<file path="src/rtl/fetch_sequencer.sv">
// Fetch-stage controller: owns the PC, reads the combinational instruction memory
// and presents each instruction to decode through a valid/ready IF/ID register.
module fetch_sequencer #(
  parameter logic [63:0] RESET_PC  = 64'h0,
  parameter int unsigned MEM_BYTES = 32'd12
) (
  input  logic        clk,
  input  logic        reset_n,
  output logic [63:0] imem_addr,
  input  logic [31:0] imem_instr,
  input  logic        redirect_valid,
  input  logic [63:0] redirect_pc,
  input  logic        id_ready,
  output logic        if_valid,
  output logic [31:0] if_instr,
  output logic [63:0] if_pc,
  output logic        halted,
  output logic        fault,
  output logic [31:0] fetch_count
);

  typedef enum logic [1:0] {
    S_IDLE = 2'd0,
    S_RUN  = 2'd1,
    S_HOLD = 2'd2,
    S_HALT = 2'd3
  } state_t;

  localparam logic [64:0] MEM_END = 65'(MEM_BYTES);

  state_t      state_q, state_d;
  logic [63:0] pc_q, pc_d;
  logic        if_valid_q, if_valid_d;
  logic [31:0] if_instr_q, if_instr_d;
  logic [63:0] if_pc_q, if_pc_d;
  logic        halted_q, halted_d;
  logic        fault_q, fault_d;
  logic [31:0] fetch_count_q, fetch_count_d;

  logic        transfer_s;
  logic        slot_free_s;
  logic [64:0] pc_plus4_s;
  logic        at_end_s;
  logic        redir_ok_s;
  logic        redir_mis_s;

  // The end-of-memory test is done at 65 bits so a PC near 2^64 cannot wrap under the bound.
  assign transfer_s  = if_valid_q & id_ready;
  assign slot_free_s = ~if_valid_q | id_ready;
  assign pc_plus4_s  = {1'b0, pc_q} + 65'd4;
  assign at_end_s    = (pc_plus4_s > MEM_END);
  assign redir_ok_s  = redirect_valid & ~fault_q;
  assign redir_mis_s = (redirect_pc[1:0] != 2'b00);

  // State register
  always_ff @(posedge clk or negedge reset_n) begin
    if (!reset_n) begin
      state_q <= S_IDLE;
    end else begin
      state_q <= state_d;
    end
  end

  // Next-state logic; an accepted redirect overrides every state transition
  always_comb begin
    state_d = state_q;
    if (redir_ok_s) begin
      state_d = redir_mis_s ? S_HALT : S_RUN;
    end else begin
      case (state_q)
        S_IDLE: state_d = S_RUN;
        S_RUN, S_HOLD: begin
          if (at_end_s) begin
            state_d = S_HALT;
          end else if (slot_free_s) begin
            state_d = S_RUN;
          end else begin
            state_d = S_HOLD;
          end
        end
        S_HALT:  state_d = S_HALT;
        default: state_d = S_IDLE;
      endcase
    end
  end

  // Output / datapath next values; a redirect flushes the slot and suppresses the count
  always_comb begin
    pc_d          = pc_q;
    if_valid_d    = if_valid_q;
    if_instr_d    = if_instr_q;
    if_pc_d       = if_pc_q;
    halted_d      = halted_q;
    fault_d       = fault_q;
    fetch_count_d = fetch_count_q;
    if (redir_ok_s) begin
      if_valid_d = 1'b0;
      if (redir_mis_s) begin
        halted_d = 1'b1;
        fault_d  = 1'b1;
      end else begin
        pc_d     = redirect_pc;
        halted_d = 1'b0;
      end
    end else begin
      if (transfer_s) begin
        fetch_count_d = fetch_count_q + 32'd1;
      end else begin
        fetch_count_d = fetch_count_q;
      end
      case (state_q)
        S_RUN, S_HOLD: begin
          if (at_end_s) begin
            halted_d   = 1'b1;
            if_valid_d = if_valid_q & ~id_ready;
          end else if (slot_free_s) begin
            if_instr_d = imem_instr;
            if_pc_d    = pc_q;
            if_valid_d = 1'b1;
            pc_d       = pc_plus4_s[63:0];
          end else begin
            if_valid_d = if_valid_q;
          end
        end
        S_HALT:  if_valid_d = if_valid_q & ~id_ready;
        default: pc_d = pc_q;
      endcase
    end
  end

  // Datapath registers
  always_ff @(posedge clk or negedge reset_n) begin
    if (!reset_n) begin
      pc_q          <= RESET_PC;
      if_valid_q    <= 1'b0;
      if_instr_q    <= 32'd0;
      if_pc_q       <= 64'd0;
      halted_q      <= 1'b0;
      fault_q       <= 1'b0;
      fetch_count_q <= 32'd0;
    end else begin
      pc_q          <= pc_d;
      if_valid_q    <= if_valid_d;
      if_instr_q    <= if_instr_d;
      if_pc_q       <= if_pc_d;
      halted_q      <= halted_d;
      fault_q       <= fault_d;
      fetch_count_q <= fetch_count_d;
    end
  end

  assign imem_addr   = pc_q;
  assign if_valid    = if_valid_q;
  assign if_instr    = if_instr_q;
  assign if_pc       = if_pc_q;
  assign halted      = halted_q;
  assign fault       = fault_q;
  assign fetch_count = fetch_count_q;

endmodule

</file>
<file path="config.mk">
export PLATFORM = asap7
export DESIGN_NAME = fetch_sequencer
export DESIGN_NICKNAME = d
export VERILOG_FILES = /design/src/rtl/fetch_sequencer.sv
export SDC_FILE = /design/constraint.sdc
export NUM_CORES = 1
export LEC_CHECK = 0
export BUFFER_PORTS_ARGS = -buffer_cell BUFx2_ASAP7_75t_R
export CAP_MARGIN = 0
export CORE_ASPECT_RATIO = 0.9
export CORE_MARGIN = 2
export CORE_UTILIZATION = 29
export CORNER = BC
export CTS_CLUSTER_DIAMETER = 15
export DETAILED_ROUTE_END_ITERATION = 8
export GPL_TIMING_DRIVEN = 1
export SYNTH_ARGS = -nofsm -noshare
export SYNTH_HDL_FRONTEND = slang
export SYNTH_SLANG_ARGS = --single-unit
</file>
<file path="constraint.sdc">
# times in ps, capacitances in fF
create_clock -name clk -period 910 [get_ports clk]
set_input_delay 136.5 -clock clk [delete_from_list [all_inputs] [get_ports clk]]
set_output_delay 136.5 -clock clk [all_outputs]
set_load 1 [all_outputs]
</file>
-- Yosys cells after proc, flatten, opt, wreduce, memory -nomap -nowiden
Cells that the tools add are included.
- register bits after elaboration: 197
- input port bits: 100
- word-level logic and storage cells: 57
- add/sub/neg operators: 2
- magnitude comparators: 1
- eq/ne operators: 6
- mux-type cells: 18
- bitwise logic cells: 9
- reduce and logical (&&, ||, !) cells: 13
- operators by type and width (kind ; count):
    64-bit 2-to-1 mux ; 5
    64-bit by 3-bit adder with 65-bit output, second input constant ; 1
    65-bit by 4-bit greater-than comparator with 1-bit output, second input constant ; 1
    32-bit by 1-bit adder with 32-bit output, second input constant ; 1
    2-bit 2-to-1 mux ; 4
    2-bit AND reduction ; 4
    4-bit AND reduction ; 2
    2-bit nonzero test ; 4
    1-bit 2-to-1 mux ; 7
    2-bit one-hot mux with 3 select lines ; 1
    1-bit NOT ; 5
    2-bit == test, second input constant ; 2
    4-bit inequality test, second input constant ; 1
    1-bit bitwise AND ; 3
    3-bit nonzero test ; 1
    2-bit by 1-bit == test with 1-bit output, second input constant ; 1
    2-bit zero test ; 1
    2-bit by 1-bit inequality test with 1-bit output, second input constant ; 1
    2-bit inequality test, second input constant ; 1
    1-bit one-hot mux with 2 select lines ; 1
    2-bit OR reduction ; 1
    1-bit bitwise OR ; 1

-- Depth between registers and ports, before layout
Gate-level depths: netlist of the first run.
- depth after elaboration: 6
- depth in mapped cells: 14
- gate-level depth less buffers: 9

-- Worst setup path after synthesis of the first run
No wires, ideal clock.
- path type: input to register
- start: input redirect_valid
- end: register fetch_count_q[31], in the netlist fetch_count[31]
- setup time: 14.7 ps
- arrival time: 441.5 ps
- setup slack: 453.8 ps
- stages on the path: 9
- cell sequence: AO21x1 OR5x1 OR5x1 OR5x1 OR5x1 OR5x1 OR5x1 NOR2x1 XNOR2x2
- word-level cells in the longest chain between the ends: 3
- RTL lines (what ; line ; source):
    from (decl) ; 11 ; input logic redirect_valid,
    1-bit bitwise AND ; 52 ; assign redir_ok_s = redirect_valid & ~fault_q;
    1-bit NOT (no source line) ; - ;
    2-bit AND reduction (no source line) ; - ;
    to (signal assigned) ; 148 ; fetch_count_q <= fetch_count_d;
    to (decl) ; 38 ; logic [31:0] fetch_count_q, fetch_count_d;
No other way between the ends.
A chain may end at the register's enable or synchronous reset.

-- Worst setup path after layout of the first run
- start: register pc_q[7], in the netlist imem_addr[7]
- end: register if_instr_q[2], in the netlist if_instr[2]
- word-level cells in the longest chain between the ends: 4
- RTL lines (what ; line ; source):
    from (decl) ; 32 ; logic [63:0] pc_q, pc_d;
    from (signal assigned) ; 142 ; pc_q <= pc_d;
    64-bit by 3-bit adder with 65-bit output ; 50 ; assign pc_plus4_s = {1'b0, pc_q} + 65'd4;
    65-bit by 4-bit greater-than comparator with 1-bit output ; 51 ; assign at_end_s = (pc_plus4_s > MEM_END);
    1-bit NOT (no source line) ; - ;
    4-bit AND reduction (no source line) ; - ;
    to (signal assigned) ; 144 ; if_instr_q <= if_instr_d;
    to (decl) ; 34 ; logic [31:0] if_instr_q, if_instr_d;
No other way between the ends.

==> results.tsv, run 1 <==
stage	metric	value	unit
power	net-switching-power	0.202	mW
critical_path	worst_reg2reg_path_depth	10	
logic_synthesis	synth.top_cell.area_share	45.3	%
detailed_routing	ant_nets	0	
power	clockPowerShare	55.3	%
sta	number_of_endpoints_failing_setup_at_the_final_stage	0	
layout	layout-drive-gt1-share	36.0	%
clocking	clock_latency_reported_for_the_late_side_of_the_worst_skew_pair	71	ps
layout	count_of_inserted_antenna_diode_cells	0	
logic_synthesis	area_of_the_mapped_netlist	165	µm²
critical_path	worst-endpoint-arrival	614	ps
detailed_routing	m4RoutedLength	722	µm
detailed_routing	drt_wl_total	5.17	mm
placed_design	dp.final_hpwl	3.94	mm
power	power_per_standard_cell_area	3100	nW/µm²
sta	final.setup.tns	0	ps
clocking	cts.path.max_buffers	2	
clocking	cts_tree	done	
grt	via_count_of_the_first_global_routing_pass	11600	
detailed_routing	post_drt_via_cell_ratio	7.41	
sta	max_slew.worst_pin.slew	397	ps
sta	max-slew-margin-rel	-24.1	%
logic_synthesis	yosysSeqAreaShare	45.3	%
critical_path	path_max_fanout	76	
floorplan	die-area	776	µm²
grt	grt_start_max_net_pins	116	
power	power_frac_seq	35.2	%
layout	mostFrequentLayoutCell	BUFx2	
grt	grt_first_pass_wirelength	7.46	mm
clocking	cts_sinks	197	
critical_path	critical-path-slowest-cell	NAND2x2	
critical_path	timing.reg2reg.setup_slack	352	ps
clocking	cts_hold_buffers	0	
sta	postLayoutSetupSlackWorst	352	ps
sta	report.final.slew_viol_count	69	
floorplan	y_dimension_of_the_die	26.6	µm
floorplan	die_width	29.1	µm
run_status	result_of_the_run	complete, but fails checks	
floorplan	start_util	29.4	%
critical_path	critPathRequiredTime	966	ps
clocking	cts-htree-levels	4	
floorplan	io-pin-count	295	
hold_path	holdPathStages	1	
layout	nFillCells	2699	
flow_run	max_cap_violations	0	
sta	fmaxAchievable	1790	MHz
hold_path	min-delay-path-class	flip-flop to flip-flop	
critical_path	cell_family_with_the_largest_share_of_critical_path_delay	simple AND/OR/NAND/NOR gates	
detailed_routing	route.m3.wl	2.26	mm
sta	final.min_clock_period	558	ps
floorplan	core_box_area	562	µm²
critical_path	worstSetupEndpointType	flip-flop	
hold_path	timing.hold.worst_endpoint	if_pc[1]	
power	static-leakage-power	111	nW
logic_synthesis	yosys.cell_types.count	37	
power	vdd.ir_drop.worst	0.00148	V
logic_synthesis	post_synth.cell_area_avg	0.140	µm²
clocking	cts_resized	0	
clocking	numCtsBuffers	17	
logic_synthesis	ys_top_cells_by_area	DFFASRHQNx1, INVx1, AO21x1	
layout	area_grow_syn2layout	23.9	%
layout	postLayoutCoreUtil	36.4	%
power	combinational_group_share_of_total_power	9.5	%
critical_path	crit_top_cell	AND4x1	
logic_synthesis	yosys_reg_bits	197	
floorplan	row_count	83	
critical_path	worst_path_largest_cell_delay	84	ps
clocking	cts_setup_buffers	0	
logic_synthesis	yosys.area.top_type	DFFASRHQNx1	
run_status	failed_checks	max-slew violations	
detailed_routing	detail_route.drc_violations	0	
sta	final_min_period_over_clock_period	61.4	%
layout	final_net_count	1733	
power	netSwitchingFraction	31.8	%
critical_path	cp_num_buf_inv	1	
logic_synthesis	postSynthCellCount	1182	
grt	gr-usage-all-layers	7.81	%
detailed_routing	drt-pass1-iter-count	4	
detailed_routing	drt_iter0_markers	322	
sta	skew	16.5	ps
sta	rsz_0062_raised_after_global_routing	no	
logic_synthesis	yosysWarnings	1	
sta	finalHoldViolations	0	
critical_path	startpoint_type	flip-flop	
placed_design	port-buffer-count	294	
critical_path	worst_r2r_startpoint	imem_addr[7]	
power	total_power	0.634	mW
hold_path	hold_path.startpoint	if_pc[1]	
detailed_routing	wl_m2	1.99	mm
layout	layout.cells.most_common_list	BUFx2, INVx1, DFFASRHQNx1, TIEHIx1, AO21x1	
power	p_int	0.432	mW
clocking	cts-root-buf	BUFx8	
detailed_routing	vias	13400	
detailed_routing	routed_wire_length_per_instance	2.85	µm
clocking	clkSlewWorstSetupHoldPaths	13	ps
critical_path	timing.setup.critical_path_class	flip-flop to flip-flop	
critical_path	regToRegEndpoint	if_instr[2]	
grt	leftover_overflow_at_the_end_of_global_routing	0	
placed_design	pre_cts_ws	311	ps
placed_design	place.gp.congestion	0.618	
critical_path	series_of_cell_instances_along_the_critical_path	OR5x1, OR3x1, NOR2x1, AND4x1, OA222x2, AND4x1, AND2x2, NAND2x2, BUFx3, OA21x2	
worst max path at each step:
stage              startpoint  cells past startpoint               to  slack [ps]
3_3_place_gp   redirect_valid                     10     if_instr[29]         315
6_report         imem_addr[7]                     10      if_instr[2]         352
2_1_floorplan  redirect_valid                      9  fetch_count[31]         454
5_1_grt          imem_addr[3]                     10      if_instr[2]         326
4_1_cts          imem_addr[3]                     10      if_instr[2]         353
3_5_place_dp   redirect_valid                     10     if_instr[30]         311
metal layers:
metal	global-route usage (%)	vias to the layer above	part of all wire, %
M1	-	4710	-
M5	2.21	0	3.8
M4	4.20	166	14
M3	14.3	1061	44
M7	0	-	0
M2	17.8	7498	38
M6	0	0	0
area by class of cell:
cell class | instances | area [µm²] | share of cell area (%)
multi-input cells | 712 | 76.1 | 37.2
flip-flops and latches | 197 | 74.7 | 36.6
repair buffers | 300 | 22.0 | 10.8
inverters | 208 | 9.10 | 4.45
tie cells | 197 | 8.62 | 4.22
clock buffers | 18 | 5.48 | 2.68
well taps | 166 | 4.84 | 2.37
clock inverters | 14 | 3.47 | 1.70
worst register-to-register path: cells and delay by family (launching register included):
kind / cells / stage delay (ps)
buffers and inverters: 1 / 69
and+or+nand+nor: 7 / 371
DFF: 1 / 62
AOI/OAI and AO/OA: 2 / 52
cells by family (layout without fill, tap and decap cells):
group	Yosys count	after routing	share of synthesized area (%)
AO/OA/AOI/OAI	290	290	19.5
XOR/XNOR	51	51	4.97
buffers and inverters	272	540	8.59
flip-flops	197	197	45.3
AND/OR/NAND/NOR	371	371	21.7
other	1	197	0.0265
sequential cells by signal, summed over array words and instances (netlist names):
name / count
imem_addr: 64
if_valid: 1
halted: 1
if_pc: 64
fault: 1
state_q: 2
fetch_count: 32
if_instr: 32
power groups by stage:
stage / combinational (mW) / sequential, mW / clock [mW]
2_1_floorplan: 0.0330 / 0.226 / 0
3_3_place_gp: 0.0604 / 0.228 / 0
3_5_place_dp: 0.0607 / 0.228 / 0
4_1_cts: 0.0608 / 0.223 / 0.355
5_1_grt: 0.0641 / 0.223 / 0.366
6_report: 0.0603 / 0.223 / 0.350
stage by stage:
stage	std cells	hold WS (ps)	area, µm²
3_3_place_gp	1780	39.5	195
2_1_floorplan	1378	38.1	173
5_1_grt	1812	41.2	204
4_1_cts	1812	40.3	204
6_report	1812	40.2	204
3_5_place_dp	1780	40.1	195
synth_stat cells:
master and count:
INVx1 208, AO21x1 92, NAND3x1 3, AOI21x1 26, OA222x2 1, AO22x1 33, BUFx2 45, OR3x1 51
XNOR2x1 1, BUFx3 16, OR4x1 48, AND4x2 1, AOI221x1 1, OA31x2 2, AND2x2 87, DFFASRHQNx1 197
AOI22x1 17, AND3x1 30, NOR3x1 16, OAI21x1 18, NOR2x1 22, TIEHIx1 1, OA21x2 56, AO31x2 3
XNOR2x2 50, OA211x2 23, AO21x2 7, AO32x1 8, OAI22x1 2, AND4x1 23, BUFx6f 1, NAND2x1 32
AND5x1 12, AO211x2 1, OR5x1 17, BUFx4f 2, OR2x2 29
No activity file was read; power rests on OpenSTA's default activity.
==> run 2: changes to the inputs <==
clock period = 580 ps   (was 910 ps; I/O delays follow)
==> results.tsv, run 2 (synthesis gave the netlist of run 1 again) <==
stage	metric	value	unit	change
detailed_routing	vias	13400		about the same
power	net-switching-power	0.301	mW	was 0.202 mW
grt	grt_start_max_net_pins	83		was 116
floorplan	core_box_area	562	µm²	unchanged
clocking	cts-htree-levels	4		unchanged
floorplan	io-pin-count	295		unchanged
layout	mostFrequentLayoutCell	BUFx2		unchanged
clocking	clock_latency_reported_for_the_late_side_of_the_worst_skew_pair	64	ps	was 71 ps
detailed_routing	ant_nets	0		unchanged
detailed_routing	drt_iter0_markers	310		was 322
power	p_int	0.694	mW	was 0.432 mW
grt	m3_demand_to_capacity_share_in_global_routing	14.3	%	about the same
grt	global_route.usage.m4	4.35	%	was 4.20%
clocking	cts_tree	done		unchanged
run_status	result_of_the_run	complete, no violations		was complete, but fails checks
power	vdd.ir_drop.worst	0.00247	V	was 0.00148 V
clocking	cts_resized	0		unchanged
grt	global_route.usage.m2	18.0	%	was 17.8%
detailed_routing	drt-pass1-iter-count	4		unchanged
critical_path	startpoint_type	flip-flop		unchanged
floorplan	die-area	776	µm²	unchanged
power	total_power	0.995	mW	was 0.634 mW
layout	final_net_count	1736		was 1733
critical_path	critPathRequiredTime	625	ps	was 966 ps
placed_design	place.gp.congestion	0.609		was 0.618
clocking	numCtsBuffers	17		unchanged
floorplan	row_count	83		unchanged
layout	layout.cells.most_common_list	BUFx2, INVx1, DFFASRHQNx1, TIEHIx1, AO21x1		unchanged
grt	via_count_of_the_first_global_routing_pass	11800		was 11600
critical_path	worst-endpoint-arrival	553	ps	was 614 ps
layout	combined_area_of_the_multi_input_logic_cells	76.1	µm²	unchanged
sta	final.setup.tns	0	ps	unchanged
grt	grt_first_pass_wirelength	7.54	mm	was 7.46 mm
sta	report.final.slew_viol_count	0		was 69
placed_design	port-buffer-count	294		unchanged
flow_run	max_cap_violations	0		unchanged
critical_path	worst_path_largest_cell_delay	61	ps	was 84 ps
critical_path	cp_num_buf_inv	2		was 1
layout	area_grow_syn2layout	23.9	%	about the same
layout	count_of_inserted_antenna_diode_cells	0		unchanged
floorplan	die_width	29.1	µm	unchanged
grt	busiest_layer	M2		unchanged
sta	skew	7.25	ps	was 16.5 ps
layout	layout-drive-gt1-share	36.1	%	was 36.0%
floorplan	y_dimension_of_the_die	26.6	µm	unchanged
detailed_routing	routed_wire_length_per_instance	2.86	µm	was 2.85 µm
critical_path	crit_top_cell	OR3x1		was AND4x1
placed_design	dp.cells	1783		was 1780
layout	seqCellArea	74.7	µm²	unchanged
clocking	clkSlewWorstSetupHoldPaths	12	ps	was 13 ps
floorplan	start_util	29.4	%	unchanged
sta	finalHoldViolations	0		unchanged
critical_path	series_of_cell_instances_along_the_critical_path	OR5x1, OR3x1, OR2x2, OR3x1, XNOR2x2, AND5x1, AND4x2, BUFx3, AO21x1, BUFx6f, AO22x1		was OR5x1, OR3x1, NOR2x1, AND4x1, OA222x2, AND4x1, AND2x2, NAND2x2, BUFx3, OA21x2
clocking	cts_setup_buffers	0		unchanged
placed_design	dp.final_hpwl	3.99	mm	was 3.94 mm
critical_path	timing.setup.critical_path_class	flip-flop to flip-flop		unchanged
sta	fmaxAchievable	1970	MHz	was 1790 MHz
power	combinational_group_share_of_total_power	9.6	%	was 9.5%
sta	number_of_endpoints_failing_setup_at_the_final_stage	0		unchanged
critical_path	cell_family_with_the_largest_share_of_critical_path_delay	simple AND/OR/NAND/NOR gates		unchanged
layout	postLayoutCoreUtil	36.4	%	about the same
clocking	cts_hold_buffers	0		unchanged
power	power_frac_seq	35.2	%	about the same
sta	final_min_period_over_clock_period	87.5	%	was 61.4%
layout	nFillCells	2726		was 2699
sta	fin_hold_ws	36.1	ps	was 40.2 ps
sta	max_slew.worst_pin.slew	258	ps	was 397 ps
power	power_per_standard_cell_area	4870	nW/µm²	was 3100 nW/µm²
sta	final.min_clock_period	508	ps	was 558 ps
hold_path	min-delay-path-class	primary input to flip-flop		was flip-flop to flip-flop
clocking	cts.path.max_buffers	2		unchanged
clocking	cts_sinks	197		unchanged
grt	leftover_overflow_at_the_end_of_global_routing	0		unchanged
detailed_routing	post_drt_via_cell_ratio	7.39		was 7.41
sta	max-slew-margin-rel	19.3	%	was -24.1%
detailed_routing	drt_wl_total	5.19	mm	was 5.17 mm
power	clockPowerShare	55.2	%	was 55.3%
power	netSwitchingFraction	30.3	%	was 31.8%
clocking	cts-root-buf	BUFx8		unchanged
detailed_routing	detail_route.drc_violations	0		unchanged
critical_path	worstSetupEndpointType	flip-flop		unchanged
critical_path	path_max_fanout	60		was 76
sta	rsz_0062_raised_after_global_routing	no		unchanged
power	static-leakage-power	112	nW	was 111 nW
layout	stdcell_count	1814		was 1812
grt	gr-usage-all-layers	7.91	%	was 7.81%
critical_path	critical-path-slowest-cell	DFFASRHQNx1		was NAND2x2
-- run 2: final cells by class --
type	instances	area share [%]
inverters	208	4.45
repair buffers	303	11.0
flip-flops and latches	197	36.5
tie cells	197	4.22
multi-input cells	712	37.2
well taps	166	2.37
clock buffers	21	2.95
clock inverters	10	1.21
-- run 2: power groups by stage --
stage | combinational [mW] | clock [mW] | sequential [mW]
finish | 0.0956 | 0.549 | 0.350
CTS | 0.0964 | 0.561 | 0.350
global route | 0.102 | 0.578 | 0.351
floorplan | 0.0517 | 0 | 0.354
detailed placement | 0.0961 | 0 | 0.357
global placement | 0.0958 | 0 | 0.357
-- run 2: worst register-to-register path: stages, from the launching register on --
cell	delay, ps
DFFASRHQNx1	61
OR5x1	53
OR3x1	53
OR2x2	41
OR3x1	37
XNOR2x2	27
AND5x1	30
AND4x2	31
BUFx3	41
AO21x1	23
BUFx6f	25
AO22x1	71
-- run 2: path summary, 6_finish.rpt --
check	startpoint	endpoint	depth (start not counted)	slack (ps)
min reg2reg	if_pc[0]	if_pc[0]	1	40
max reg2reg	imem_addr[7]	imem_addr[20]	11	72
max in group asynchronous	reset_n	if_instr[12]	2	378
max	imem_addr[7]	imem_addr[20]	11	72
min in group asynchronous	reset_n	fetch_count[13]	1	38
min	imem_instr[8]	if_instr[8]	2	36
-- run 2: stage by stage --
stage / area (µm²) / setup WS, ps
after floorplan: 173 / 173
after global placement: 196 / 105
after detailed placement: 196 / 99.6
after CTS: 204 / 102
after global routing: 204 / 68.3
final: 204 / 72.5
-- run 2: metal layers --
| metal | vias to the layer above | wire length [µm] |
|---|---|---|
| M7 | - | 0 |
| M6 | 0 | 0 |
| M5 | 0 | 228 |
| M4 | 184 | 733 |
| M3 | 1126 | 2250 |
| M2 | 7372 | 1970 |
| M1 | 4715 | - |
==> run 3: changes to the inputs <==
CELL_PAD_IN_SITES_DETAIL_PLACEMENT = 1   (was not set)
CELL_PAD_IN_SITES_GLOBAL_PLACEMENT = 2   (was not set)
PLACE_DENSITY_LB_ADDON = 0.1   (was not set)
==> results.tsv, run 3 (synthesis gave the netlist of run 1 again) <==
stage	metric	value	unit	change
clocking	cts_hold_buffers	0		unchanged
power	net-switching-power	0.313	mW	was 0.301 mW
critical_path	timing.reg2reg.setup_slack	85	ps	was 72 ps
sta	final.setup.tns	0	ps	unchanged
power	clockPowerShare	55.1	%	was 55.2%
grt	grt_first_pass_wirelength	7.94	mm	was 7.54 mm
hold_path	min-delay-path-class	primary input to flip-flop		unchanged
clocking	cts-root-buf	BUFx8		unchanged
floorplan	start_util	29.4	%	unchanged
sta	number_of_endpoints_failing_setup_at_the_final_stage	0		unchanged
power	p_int	0.679	mW	was 0.694 mW
clocking	cts_setup_buffers	0		unchanged
sta	final_min_period_over_clock_period	85.4	%	was 87.5%
power	static-leakage-power	112	nW	about the same
detailed_routing	drt_wl_total	5.57	mm	was 5.19 mm
hold_path	hold_path.startpoint	imem_instr[7]		was imem_instr[8]
clocking	cts.path.max_buffers	2		unchanged
flow_run	max_cap_violations	0		unchanged
critical_path	cell_family_with_the_largest_share_of_critical_path_delay	simple AND/OR/NAND/NOR gates		unchanged
sta	max_slew.worst_pin.slew	264	ps	was 258 ps
critical_path	worst_path_largest_cell_delay	60	ps	was 61 ps
sta	skew	7.94	ps	was 7.25 ps
floorplan	die_width	29.1	µm	unchanged
critical_path	crit_path_start	imem_addr[3]		was imem_addr[7]
floorplan	io-pin-count	295		unchanged
grt	gr-usage-all-layers	8.47	%	was 7.91%
detailed_routing	vias	13200		was 13400
grt	leftover_overflow_at_the_end_of_global_routing	0		unchanged
sta	fin_hold_ws	34.3	ps	was 36.1 ps
power	netSwitchingFraction	31.6	%	was 30.3%
detailed_routing	ant_nets	0		unchanged
sta	report.final.slew_viol_count	0		unchanged
placed_design	dp.cells	1784		was 1783
clocking	cts_tree	done		unchanged
critical_path	worst-endpoint-arrival	541	ps	was 553 ps
layout	postLayoutCoreUtil	36.4	%	about the same
power	power_frac_seq	35.3	%	was 35.2%
detailed_routing	routed_wire_length_per_instance	3.07	µm	was 2.86 µm
layout	count_of_inserted_antenna_diode_cells	0		unchanged
clocking	cts_resized	0		unchanged
critical_path	crit_top_cell	OR4x1		was OR3x1
critical_path	critPathRequiredTime	626	ps	was 625 ps
critical_path	regToRegEndpoint	imem_addr[41]		was imem_addr[20]
detailed_routing	post_drt_via_cell_ratio	7.28		was 7.39
critical_path	startpoint_type	flip-flop		unchanged
critical_path	worst_r2r_startpoint	imem_addr[3]		was imem_addr[7]
layout	final_net_count	1737		was 1736
clocking	clkSlewWorstSetupHoldPaths	12	ps	about the same
clocking	cts_sinks	197		unchanged
power	combinational_group_share_of_total_power	9.6	%	about the same
power	vdd.ir_drop.worst	0.00224	V	was 0.00247 V
layout	area_grow_syn2layout	23.9	%	about the same
clocking	clock_latency_reported_for_the_late_side_of_the_worst_skew_pair	65	ps	was 64 ps
sta	postLayoutSetupSlackWorst	84.6	ps	was 72.5 ps
critical_path	worstSetupEndpointType	flip-flop		unchanged
run_status	result_of_the_run	complete, no violations		unchanged
critical_path	worst_reg2reg_path_depth	10		was 11
floorplan	core_box_area	562	µm²	unchanged
sta	finalHoldViolations	0		unchanged
floorplan	die-area	776	µm²	unchanged
placed_design	port-buffer-count	294		unchanged
layout	mostFrequentLayoutCell	BUFx2		unchanged
layout	layout.cells.most_common_list	BUFx2, INVx1, DFFASRHQNx1, TIEHIx1, AO21x1		unchanged
floorplan	y_dimension_of_the_die	26.6	µm	unchanged
critical_path	path_max_fanout	41		was 60
placed_design	dp.final_hpwl	4.24	mm	was 3.99 mm
critical_path	critical_path.endpoint	imem_addr[41]		was imem_addr[20]
sta	rsz_0062_raised_after_global_routing	no		unchanged
critical_path	critical-path-slowest-cell	DFFASRHQNx1		unchanged
sta	final.min_clock_period	495	ps	was 508 ps
sta	max-slew-margin-rel	17.5	%	was 19.3%
detailed_routing	detail_route.drc_violations	0		unchanged
clocking	numCtsBuffers	17		unchanged
grt	grt_start_max_net_pins	67		was 83
sta	fmaxAchievable	2020	MHz	was 1970 MHz
floorplan	row_count	83		unchanged
power	power_per_standard_cell_area	4860	nW/µm²	was 4870 nW/µm²
placed_design	pre_cts_ws	115	ps	was 99.6 ps
grt	via_count_of_the_first_global_routing_pass	12000		was 11800
layout	layout-drive-gt1-share	36.2	%	was 36.1%
layout	stdcell_count	1816		was 1814
clocking	cts-htree-levels	4		unchanged
critical_path	cp_num_cells	10		was 11
placed_design	place.gp.congestion	0.585		was 0.609
detailed_routing	drt_iter0_markers	313		was 310
detailed_routing	drt-pass1-iter-count	4		unchanged
critical_path	cp_num_buf_inv	1		was 2
critical_path	series_of_cell_instances_along_the_critical_path	OR5x1, OR4x1, OR4x1, OR4x1, XNOR2x2, AND5x1, AND4x2, AO21x2, BUFx6f, AO21x2		was OR5x1, OR3x1, OR2x2, OR3x1, XNOR2x2, AND5x1, AND4x2, BUFx3, AO21x1, BUFx6f, AO22x1
critical_path	timing.setup.critical_path_class	flip-flop to flip-flop		unchanged
run 3: cell types whose count changed in the layout (fill, tap and decap cells not counted), moves of 2 or more:
cell,previous run,this run
INVx3,0,2
BUFx6f,5,3
BUFx3,4,7
CKINVDCx8,0,2
CKINVDCx6p67,5,2
run 3: metrics by stage:
step	power, mW	instance area (µm²)
after floorplan	0.406	173
final	0.992	204
after detailed placement	0.454	196
after CTS	1.01	204
after global placement	0.454	196
after global routing	1.03	204
run 3: per-layer routing:
metal  vias up  wire (µm)  track usage, %
M1        4719          -               -
M2        7597       2330            19.4
M3         688       2470            15.7
M4         223        453            3.42
M5           0        305            3.26
M6           0          0               0
M7           -          0               0
run 3: final cells by class:
cell class | count | area [µm²]
Fill cell | 3407 | 357
Sequential cell | 197 | 74.7
Tap cell | 166 | 4.84
Inverter | 208 | 9.10
Timing Repair Buffer | 304 | 22.5
Clock buffer | 19 | 5.61
Clock inverter | 13 | 2.87
Multi-Input combinational cell | 712 | 76.1
Tie cell | 197 | 8.62
run 3: worst min path at each step:
stage,to,slack [ps],cells after the start
3_5_place_dp,if_pc[1],40,1
4_1_cts,if_instr[21],31,2
2_1_floorplan,if_pc[3],38,1
6_report,if_instr[7],34,2
5_1_grt,if_instr[7],29,2
3_3_place_gp,if_pc[1],39,1
run 3: power groups by stage:
stage / combinational, mW / clock (mW) / sequential, mW
global route: 0.102 / 0.577 / 0.351
finish: 0.0951 / 0.547 / 0.350
floorplan: 0.0517 / 0 / 0.354
detailed placement: 0.0961 / 0 / 0.358
global placement: 0.0959 / 0 / 0.358
CTS: 0.0964 / 0.559 / 0.350
